### src/rtl/serial_add_sub.sv
// Bit-serial adder/subtractor: one full-adder cell plus a carry flop walks the
// operands LSB first and delivers a registered result with carry and overflow.
module serial_add_sub #(
  parameter int WIDTH = 8
) (
  input  logic             clk,
  input  logic             rst_n,
  input  logic             start,
  input  logic             sub,
  input  logic [WIDTH-1:0] a,
  input  logic [WIDTH-1:0] b,
  output logic             busy,
  output logic             done,
  output logic [WIDTH-1:0] sum,
  output logic             cout,
  output logic             ovf
);

  localparam int CNT_W = $clog2(WIDTH);
  localparam int RES_W = WIDTH - 1;

  typedef enum logic [1:0] {IDLE, RUN, DONE} state_t;

  state_t             state, state_nxt;
  logic [WIDTH-1:0]   sh_a, sh_b;
  logic [RES_W-1:0]   sh_res;
  logic               carry;
  logic [CNT_W-1:0]   cnt;
  logic               last_bit;
  logic               bit_s, bit_c;

  // Full adder as two cascaded half adders; returns {carry, sum}.
  function automatic logic [1:0] full_add(input logic x, input logic y, input logic ci);
    logic p, g;
    p = x ^ y;
    g = x & y;
    return {g | (p & ci), p ^ ci};
  endfunction

  assign {bit_c, bit_s} = full_add(sh_a[0], sh_b[0], carry);
  assign last_bit       = (cnt == CNT_W'(WIDTH - 1));
  assign busy           = (state != IDLE);
  assign done           = (state == DONE);

  always_ff @(posedge clk) begin
    if (!rst_n) state <= IDLE;
    else        state <= state_nxt;
  end

  always_comb begin
    state_nxt = state;
    case (state)
      IDLE:    if (start) state_nxt = RUN;
      RUN:     if (last_bit) state_nxt = DONE;
      DONE:    state_nxt = IDLE;
      default: state_nxt = IDLE;
    endcase
  end

  always_ff @(posedge clk) begin
    if (!rst_n) begin
      sh_a   <= '0;
      sh_b   <= '0;
      sh_res <= '0;
      carry  <= 1'b0;
      cnt    <= '0;
      sum    <= '0;
      cout   <= 1'b0;
      ovf    <= 1'b0;
    end else begin
      case (state)
        IDLE: begin
          if (start) begin
            // Subtraction is a + ~b + 1: the +1 rides in on the carry flop.
            sh_a  <= a;
            sh_b  <= sub ? ~b : b;
            carry <= sub;
            cnt   <= '0;
          end
        end
        RUN: begin
          sh_a   <= {1'b0, sh_a[WIDTH-1:1]};
          sh_b   <= {1'b0, sh_b[WIDTH-1:1]};
          sh_res <= (sh_res >> 1) | (RES_W'(bit_s) << (RES_W - 1));
          carry  <= bit_c;
          if (last_bit) begin
            // carry still holds the carry into the MSB at this edge.
            sum  <= {bit_s, sh_res};
            cout <= bit_c;
            ovf  <= carry ^ bit_c;
          end else begin
            cnt <= cnt + CNT_W'(1);
          end
        end
        default: ;
      endcase
    end
  end

endmodule

### config.mk
export PLATFORM = ihp-sg13g2
export DESIGN_NAME = serial_add_sub
export DESIGN_NICKNAME = d
export VERILOG_FILES = /design/src/rtl/serial_add_sub.sv
export SDC_FILE = /design/constraint.sdc
export NUM_CORES = 1
export LEC_CHECK = 0
export ABC_AREA = 1
export BUFFER_PORTS_ARGS = -buffer_cell sg13g2_buf_4
export CORE_MARGIN = 22
export CORE_UTILIZATION = 60
export DETAILED_ROUTE_END_ITERATION = 8
export GPL_ROUTABILITY_DRIVEN = 0
export GPL_TIMING_DRIVEN = 1
export HOLD_SLACK_MARGIN = 0.1
export PLACE_DENSITY = 0.87
export SYNTH_ARGS = -nofsm -noshare
export SYNTH_HDL_FRONTEND = slang
export SYNTH_SLANG_ARGS = --single-unit
### constraint.sdc
create_clock -name clk -period 2.7 [get_ports clk]
set_input_delay 0.135 -clock clk [delete_from_list [all_inputs] [get_ports clk]]
set_output_delay 0.135 -clock clk [all_outputs]
set_load 0.05 [all_outputs]
==> flow_metrics.env, run 1 <==
export IMPL_avgRoutedWirePerCell_um=19.29
export IMPL_drv_fanout=0
export IMPL_crit_reg2reg_launch="state[0]$_SDFFE_PN0P_"
export IMPL_postCtsSetupRepairBufs=0
export IMPL_cts_sinks=39
export IMPL_power_frac_seq_pct=70.5
export IMPL_num_rows=19
export IMPL_die_area_mm2=0.01426
export IMPL_portBuffers=31
export IMPL_relSlewSlack_pct=90.80
export IMPL_grt_pass1_wl_um=9309
export IMPL_synth_ff_type="dfrbpq_1"
export IMPL_setup_viol=0
export IMPL_drt_iter0_markers=72
export IMPL_grt_max_degree=9
export IMPL_peakVddDrop_v=0.003172
export IMPL_drc=0
export IMPL_tns_ps=0
export IMPL_dpl_hpwl_um=4532
export IMPL_grtUsagemetal4_pct=0
export IMPL_cts_resized=0
export IMPL_ys_seq_area_share_pct=56.01
export IMPL_die_width_um=119.4
export IMPL_endpoint_kind="flop"
export IMPL_p_sw_mw=0.1919
export IMPL_hold_class="in2reg"
export IMPL_whs_ps=170.7
export IMPL_timing_rr_end="sh_a[5]$_SDFFE_PN0P_"
export IMPL_max_freq_ghz=0.7674
export IMPL_whs_path_depth=4
export IMPL_synth_common_cells="39 x dfrbpq_1, 32 x a21oi_1, 28 x nand2_1"
export IMPL_synth_warnings=1
export IMPL_tightest_slew_ps=230.6
export IMPL_crit_required_ps=2790
export IMPL_p_clk_share_pct=21.2
export IMPL_area_growth_syn_to_layout_pct=26.86
export IMPL_h_tree_depth=3
export IMPL_synth_largest_area_cell="dfrbpq_1"
export IMPL_skew_ps=3.368
export IMPL_drt_vias_per_instance=5.200
export IMPL_synthSimpleGateAreaFrac_pct=18.83
export IMPL_power_leakage_nw=91.39
export IMPL_internal_power_mw=0.9803
export IMPL_p_per_area_mw_per_mm2=270.9
export IMPL_critPathKind="reg2reg"
export IMPL_worstPathMaxFanout=8
export IMPL_clk_pin_slew_ps=40
export IMPL_synth_comb_area_leader="simple AND/OR/NAND/NOR gates"
export IMPL_dr_pass1_iters=4
export IMPL_p_comb_share_pct=8.3
export IMPL_syn_instance_count=216
export IMPL_drv_cap=0
export IMPL_clock_path_buffers=2
export IMPL_synth_cell_types=19
export IMPL_metal3_usage_pct=8.647
export IMPL_fp_dieH_um=119.4
export IMPL_synth_xor_xnor_area_share_pct=3.830
export IMPL_drive_gt1_share_pct=15.33
export IMPL_finalNonFillerCells=300
export IMPL_dp_slack_ps=1398
export IMPL_hold_viol_final=0
export IMPL_holdBufCountCts=0
export IMPL_reg2regPathDepth=8
export IMPL_outcome="completed"
export IMPL_fp_coreArea_mm2=0.005378
export IMPL_r2r_slack_ps=1400
export IMPL_cts_tree="built"
export IMPL_insertedDiodeCount=0
export IMPL_sw_frac_of_total_pct=16.37
export IMPL_fin_crit_sh_pct=48.27
export IMPL_syn_avg_cell_area_um2=15.79
export IMPL_hold_path_end="sh_b[7]$_SDFFE_PN0P_"
export IMPL_globalRouteTotalUtil_pct=5.976
export IMPL_grt_busiest_layer="Metal2"
export IMPL_pin_count=32
export IMPL_overflow=0
export IMPL_root_buffer="buf_4"
export IMPL_min_period_ps=1303
export IMPL_ys_ff_latch=39
export IMPL_synthesis_area_mm2=0.003411
export IMPL_numCtsBuffers=9
export IMPL_first_global_vias=1544
export IMPL_synth_top_area_share_pct=56.01
export IMPL_muxShareOfSynthArea_pct=0
export IMPL_slew_violations=0
export IMPL_nNetsFinal=321
export IMPL_antenna_left=0
export IMPL_yosysMostFrequentCell="dfrbpq_1"
export IMPL_synth_area_top_cells="dfrbpq_1 56%, a21oi_1 8.5%, o21ai_1 6.9%"
export IMPL_wirelength_um=5788
export IMPL_rsz0062_at_grt="no"
export IMPL_tapCellCount=0
export IMPL_dp_cells=288
export IMPL_crit_path_start="state[0]$_SDFFE_PN0P_"
export IMPL_n_fill_cell=220
export IMPL_crit_path_start_kind="flop"
export IMPL_synth_compound_gate_area_share_pct=15.74
export IMPL_insertion_delay_ps=210
export IMPL_initial_core_util_pct=63.43
export IMPL_metal2_usage_pct=16.26
export IMPL_layout_setup_ws_ps=1397
export IMPL_hp_start="b[7]"
export IMPL_worst_ep_arrival_time_ps=1390
export IMPL_dr_total_vias=1560
export IMPL_antenna_found_initial=0
kinds of logic after synthesis:
| logic type | count (synthesis) |
|---|---|
| buffers and inverters | 29 |
| DFF | 39 |
| and+or+nand+nor | 79 |
| AOI/OAI and AO/OA | 59 |
| other | 1 |
| xor gates and xnor gates | 9 |
per-stage QoR:
step,total power [mW],util [%],instance area (um^2)
floorplan,0.8951,-,3687
global placement,0.9256,77.33,4159
detailed placement,0.9291,77.33,4159
CTS,1.175,79.86,4295
global route,1.214,80.47,4327
finish,1.172,80.47,4327
how the worst max path moves through the flow:
| stage | to | cells past startpoint |
|---|---|---|
| floorplan | ovf$_SDFFE_PN0P_ | 6 |
| global placement | sh_a[3]$_SDFFE_PN0P_ | 8 |
| detailed placement | sh_a[5]$_SDFFE_PN0P_ | 8 |
| CTS | sh_a[5]$_SDFFE_PN0P_ | 8 |
| global route | sh_a[5]$_SDFFE_PN0P_ | 8 |
| finish | sh_a[5]$_SDFFE_PN0P_ | 8 |
flip-flops by register name, indices dropped and copies added (netlist names):
name	cells
sh_a	8
sh_b	8
sum	8
sh_res	7
cnt	3
state	2
carry	1
cout	1
ovf	1
power groups by stage:
| stage | registers (mW) | clock network (mW) | logic, mW |
|---|---|---|---|
| after CTS | 0.826 | 0.255 | 0.0946 |
| after detailed placement | 0.835 | 0 | 0.0937 |
| after global placement | 0.835 | 0 | 0.0905 |
| after floorplan | 0.832 | 0 | 0.0630 |
| final | 0.827 | 0.248 | 0.0973 |
| after global routing | 0.828 | 0.277 | 0.109 |
cell usage in the layout, fill, tap and decap left out, types with 2 or more instances in the layout:
cell type / netlist / routed
buf_4: 0 / 40
dfrbpq_1: 39 / 39
tiehi: 1 / 39
a21oi_1: 32 / 32
nand2_1: 28 / 28
o21ai_1: 26 / 26
inv_1: 15 / 16
nor2_1: 16 / 16
nor2b_1: 14 / 14
buf_1: 11 / 14
nand3_1: 10 / 10
xnor2_1: 8 / 8
nor3_1: 4 / 4
inv_2: 3 / 3
nand2b_1: 3 / 3
nor2_2: 2 / 2
dlygate4sd3_1: 0 / 2
layer usage:
| layer | wire, um | vias up | share of wire (%) |
|---|---|---|---|
| Metal2 | 3320 | 670 | 57 |
| Metal4 | 105 | 0 | 1.8 |
| Metal1 | - | 867 | - |
| Metal3 | 2362 | 23 | 41 |
| Metal5 | 0 | - | 0 |
final cells by class:
type	count	area, um^2	share of cell area [%]
multi-input combinational	147	1310	30.27
sequential	39	1911	44.15
clock inverter	1	5.443	0.1258
tie	39	283.0	6.541
inverter	18	103.4	2.390
timing repair buffer	47	584.2	13.50
clock buffer	9	130.6	3.019
worst max-delay path, cell delays in order (launching register included):
cell and delay [ps]:
dfrbpq_1 210, inv_2 60, nor2_2 140, buf_1 200, buf_1 190, buf_1 160, nor2b_1 60, a21oi_1 80
a21oi_1 90
No activity file was read; power rests on OpenSTA's default activity.
==> inputs of run 2 (changes only) <==
- CORE_UTILIZATION: 60 -> 50
- PLACE_DENSITY: 0.87 -> 0.77
- clock period: 2.7 -> 1.1 ns (I/O delays scaled with it)
==> run 2 against run 1 <==
  * Worst hold slack lost 39 ps
  * Sequential cell count is the same
  * Clock skew grew 2.7 ps
==> flow_metrics.env, run 2 (synthesis gave the netlist of run 1 again) <==
export IMPL_drv_fanout=0
export IMPL_tightest_slew_ps=184.1
export IMPL_whs_path_depth=5
export IMPL_metal4_length_um=77
export IMPL_dp_cells=292
export IMPL_avgRoutedWirePerCell_um=18.72
export IMPL_cts_sinks=39
export IMPL_fp_dieH_um=126.6
export IMPL_biggestRegsByFlops="sh_a: 8 flops, sh_b: 8 flops, sum: 8 flops"
export IMPL_insertion_delay_ps=220
export IMPL_crit_required_ps=1190
export IMPL_postCtsSetupRepairBufs=0
export IMPL_num_rows=21
export IMPL_crit_path_start="b[7]"
export IMPL_crit_path_start_kind="primary input"
export IMPL_fp_coreArea_mm2=0.006516
export IMPL_max_freq_ghz=0.9719
export IMPL_tns_ps=0
export IMPL_routed_top_layer="Metal4"
export IMPL_min_period_ps=1029
export IMPL_wl_metal3_um=2365
export IMPL_layout_commonest_cell="buf_4"
export IMPL_hold_path_end="sh_b[2]$_SDFFE_PN0P_"
export IMPL_drive_gt1_share_pct=15.97
export IMPL_cts_tree="built"
export IMPL_pin_count=32
export IMPL_mostFrequentLayoutCells="40 x buf_4, 39 x dfrbpq_1, 39 x tiehi, 32 x a21oi_1, 28 x nand2_1"
export IMPL_crit_slowest_cell="dlygate4sd3_1"
export IMPL_die_width_um=126.6
export IMPL_worstPathMaxFanout=1
export IMPL_peakVddDrop_v=0.006677
export IMPL_wirelength_um=5860
export IMPL_tapCellCount=0
export IMPL_p_per_area_mw_per_mm2=644.1
export IMPL_worstPathCellList="dlygate4sd3_1 > buf_4 > xor2_1 > dlygate4sd3_1 > nand2_1 > a21oi_1"
export IMPL_grt_pass1_wl_um=9597
export IMPL_rsz0062_at_grt="no"
export IMPL_insertedDiodeCount=0
export IMPL_critPathKind="in2reg"
export IMPL_nNetsFinal=334
export IMPL_dr_total_vias=1555
export IMPL_portBuffers=31
export IMPL_area_growth_syn_to_layout_pct=32.23
export IMPL_power_leakage_nw=151.1
export IMPL_grt_max_degree=9
export IMPL_endpoint_kind="flop"
export IMPL_setup_viol=0
export IMPL_relSlewSlack_pct=92.66
export IMPL_hp_start="b[2]"
export IMPL_drt_vias_per_instance=4.968
export IMPL_finish_utilization_pct=69.23
export IMPL_h_tree_depth=3
export IMPL_slew_violations=0
export IMPL_critPathMaxStageDelay_ps=400
export IMPL_hold_viol_final=0
export IMPL_clock_path_buffers=2
export IMPL_worst_ep_arrival_time_ps=1120
export IMPL_reg2regPathDepth=6
export IMPL_cpMostUsedCell="dlygate4sd3_1"
export IMPL_n_fill_cell=319
export IMPL_drc=0
export IMPL_drv_cap=0
export IMPL_die_area_mm2=0.01603
export IMPL_outcome="completed"
export IMPL_hold_class="in2reg"
export IMPL_multi_input_area_mm2=0.001310
export IMPL_first_global_vias=1628
export IMPL_whs_ps=131.8
export IMPL_register_area_mm2=0.001911
export IMPL_root_buffer="buf_4"
export IMPL_antenna_found_initial=0
export IMPL_clk_pin_slew_ps=40
export IMPL_metal2Wirelength_um=3417
export IMPL_skew_ps=6.029
export IMPL_drt_iter0_markers=78
export IMPL_dr_pass1_iters=4
export IMPL_globalRouteTotalUtil_pct=5.464
export IMPL_crit_reg2reg_launch="state[0]$_SDFFE_PN0P_"
export IMPL_finalNonFillerCells=313
export IMPL_antenna_left=0
export IMPL_overflow=0
export IMPL_dpl_hpwl_um=4534
export IMPL_initial_core_util_pct=52.35
export IMPL_numCtsBuffers=9
export IMPL_fin_crit_sh_pct=93.54
export IMPL_r2r_slack_ps=130
export IMPL_timing_rr_end="sh_a[1]$_SDFFE_PN0P_"
[run 2: cell types whose count changed in the layout (fill, tap and decap cells not counted), sizes merged]
cell         previous run  this run
buf                    54        58
dlygate4sd3             2        11
[run 2: routing by layer]
metal	global-route usage, %	up-vias
Metal1	-	892
Metal2	14.81	640
Metal3	7.937	23
Metal4	0	0
Metal5	0	-
[run 2: worst max-delay path, delay by kind of cell]
family / cells / cell delay (ps)
AND/OR/NAND/NOR: 1 / 60
XOR/XNOR: 1 / 100
buffers and inverters: 3 / 840
AO/OA/AOI/OAI: 1 / 70
[run 2: how the worst max path moves through the flow]
| stage | endpoint | cells past startpoint |
|---|---|---|
| after floorplan | ovf$_SDFFE_PN0P_ | 6 |
| after global placement | sh_b[3]$_SDFFE_PN0P_ | 7 |
| after detailed placement | sh_b[4]$_SDFFE_PN0P_ | 7 |
| after CTS | sh_b[5]$_SDFFE_PN0P_ | 7 |
| after global routing | sh_a[0]$_SDFFE_PN0P_ | 7 |
| final | sh_b[7]$_SDFFE_PN0P_ | 6 |
[run 2: repair_timing]
action	in CTS	in global routing
hold endpoints to repair	14	0
endpoints found under the setup margin	0	7
resized for setup	0	2
hold buffers	11	0
[run 2: through the flow]
stage / setup slack, ps / total power [mW] / instance area [um^2]
final: 71.11 / 2.905 / 4511
after global routing: 31.55 / 3.013 / 4511
after CTS: 79.12 / 2.917 / 4507
after detailed placement: 97.65 / 2.284 / 4191
after global placement: 148.4 / 2.277 / 4191
after floorplan: 208.4 / 2.197 / 3687
[run 2: cell type report]
type                    count  share of cell area [%]
flip-flops and latches     39                   42.36
multi-input cells         147                   29.04
repair buffers             60                   17.02
tie cells                  39                   6.275
clock buffers               9                   2.896
inverters                  18                   2.293
clock inverters             1                  0.1207
[run 2: power breakdown]
part	internal, mW	switching (mW)
Clock	0.302	0.311
Sequential	2.00	0.0284
Combinational	0.126	0.137
==> inputs of run 3 (changes only) <==
- ABC_CLOCK_PERIOD_IN_PS: default -> 1000
- CORE_UTILIZATION: 50 -> 30
- PLACE_DENSITY: 0.77 -> 0.49
- clock period: 1.1 -> 1 ns (I/O delays scaled with it)
==> run 3 against run 2 <==
  * Clock power increased by 12%
  * Count of clock-buffer cells in the layout unchanged
  * Critical path depth increased by 1
  * Register-to-register slack got worse by 60 ps
  * Design area increased by 1.1%
  * Sequential power increased by 9.9%
  * Largest cell class unchanged
  * Largest power group unchanged
==> flow_metrics.env, run 3 (synthesis gave the netlist of run 1 again) <==
export IMPL_metal2Wirelength_um=3159
export IMPL_dp_cells=300
export IMPL_slew_violations=0
export IMPL_relSlewSlack_pct=93.26
export IMPL_wl_metal3_um=2771
export IMPL_tightest_slew_ps=169.0
export IMPL_root_buffer="buf_4"
export IMPL_fin_crit_sh_pct=92.52
export IMPL_area_growth_syn_to_layout_pct=33.72
export IMPL_crit_reg2reg_launch="state[0]$_SDFFE_PN0P_"
export IMPL_max_freq_ghz=1.081
export IMPL_avgRoutedWirePerCell_um=18.68
export IMPL_min_period_ps=925.2
export IMPL_grt_pass1_wl_um=9604
export IMPL_cts_sinks=39
export IMPL_hold_class="in2reg"
export IMPL_globalRouteTotalUtil_pct=3.925
export IMPL_p_comb_share_pct=9.2
export IMPL_timing_rr_end="sh_a[0]$_SDFFE_PN0P_"
export IMPL_drive_gt1_share_pct=15.89
export IMPL_drt_iter0_markers=37
export IMPL_setup_viol=0
export IMPL_biggestRegsByFlops="sh_a: 8 flops, sh_b: 8 flops, sum: 8 flops"
export IMPL_endpoint_kind="flop"
export IMPL_grt_max_degree=9
export IMPL_drt_vias_per_instance=4.947
export IMPL_crit_required_ps=1110
export IMPL_internal_power_mw=2.673
export IMPL_rsz0062_at_grt="yes"
export IMPL_clock_path_buffers=2
export IMPL_tapCellCount=0
export IMPL_fp_dieH_um=150.6
export IMPL_insertedDiodeCount=0
export IMPL_num_rows=28
export IMPL_crit_path_start="state[0]$_SDFFE_PN0P_"
export IMPL_crit_end="sh_a[0]$_SDFFE_PN0P_"
export IMPL_first_global_vias=1715
export IMPL_dr_pass1_iters=4
export IMPL_p_clk_share_pct=21.4
export IMPL_outcome="completed"
export IMPL_portBuffers=31
export IMPL_antenna_left=0
export IMPL_clk_pin_slew_ps=40
export IMPL_drc=0
export IMPL_metal4_length_um=65
export IMPL_nNetsFinal=342
export IMPL_layout_commonest_cell="buf_4"
export IMPL_die_width_um=150.6
export IMPL_sw_frac_of_total_pct=16.68
export IMPL_mostFrequentLayoutCells="40 x buf_4, 39 x dfrbpq_1, 39 x tiehi, 32 x a21oi_1, 28 x nand2_1"
export IMPL_die_area_mm2=0.02269
export IMPL_critPathKind="reg2reg"
export IMPL_drv_cap=0
export IMPL_tns_ps=0
export IMPL_skew_ps=3.689
export IMPL_finalNonFillerCells=321
export IMPL_insertion_delay_ps=230
export IMPL_initial_core_util_pct=30.38
export IMPL_h_tree_depth=3
export IMPL_power_frac_seq_pct=69.4
export IMPL_p_per_area_mw_per_mm2=703.5
export IMPL_numCtsBuffers=9
export IMPL_routed_top_layer="Metal4"
export IMPL_power_leakage_nw=437.4
export IMPL_worstPathMaxFanout=8
export IMPL_p_sw_mw=0.5352
export IMPL_drv_fanout=0
export IMPL_worst_ep_arrival_time_ps=1030
export IMPL_peakVddDrop_v=0.003968
export IMPL_cts_tree="built"
export IMPL_r2r_slack_ps=70
export IMPL_pin_count=32
export IMPL_wirelength_um=5996
export IMPL_crit_path_start_kind="flop"
export IMPL_dr_total_vias=1588
export IMPL_hold_viol_final=0
export IMPL_dpl_hpwl_um=4642
export IMPL_antenna_found_initial=0
export IMPL_overflow=0
export IMPL_reg2regPathDepth=7
export IMPL_fp_coreArea_mm2=0.01123
run 3: what timing repair did:
item                                    CTS  global route
gates resized for setup                   0             2
endpoints found under the hold margin    14             0
setup buffers                             0             1
endpoints found under the setup margin    0            22
hold buffers                             10             0
run 3: final cells by class:
class / count / area (um^2)
Clock inverter: 1 / 5.443
Timing Repair Buffer: 68 / 818.3
Multi-Input combinational cell: 147 / 1310
Sequential cell: 39 / 1911
Inverter: 18 / 103.4
Tie cell: 39 / 283.0
Clock buffer: 9 / 130.6
Fill cell: 713 / 6666
run 3: through the flow:
stage | setup slack [ps] | hold slack (ps) | cell area, um^2 | utilization [%] | total power, mW
2_1_floorplan | 108.4 | 174.3 | 3687 | - | 2.417
3_5_place_dp | 54.93 | 241.3 | 4251 | 37.86 | 2.523
5_1_grt | -12.25 | 117.2 | 4561 | 40.63 | 3.329
6_report | 74.78 | 108.9 | 4561 | 40.63 | 3.209
4_1_cts | 37.35 | 107.7 | 4551 | 40.53 | 3.236
3_3_place_gp | 59.74 | 238.1 | 4251 | 37.86 | 2.523
run 3: how the worst min path moves through the flow:
stage | startpoint | end | cells past startpoint
after floorplan | a[7] | sh_a[7]$_SDFFE_PN0P_ | 2
after global placement | a[7] | sh_a[7]$_SDFFE_PN0P_ | 3
after detailed placement | a[7] | sh_a[7]$_SDFFE_PN0P_ | 3
after CTS | sub | carry$_SDFFE_PN0P_ | 4
after global routing | b[2] | sh_b[2]$_SDFFE_PN0P_ | 5
final | sub | carry$_SDFFE_PN0P_ | 4
run 3: critical path, cell delays in order (launching register included):
cell and delay (ps):
dfrbpq_1 200, inv_2 50, nor2_2 60, buf_2 140, buf_1 160, nor2b_1 60
a21oi_1 70, a21oi_1 70
run 3: power groups by stage:
stage	Clock (mW)	Sequential, mW	Combinational (mW)
CTS	0.713	2.23	0.295
finish	0.686	2.23	0.294
detailed placement	0	2.25	0.270
global placement	0	2.25	0.270
global route	0.767	2.23	0.331
floorplan	0	2.25	0.170
run 3: metal layers:
metal | track usage (%) | vias up
Metal2 | 9.746 | 665
Metal3 | 6.366 | 14
Metal4 | 0 | 0
Metal5 | 0 | -
Metal1 | - | 909
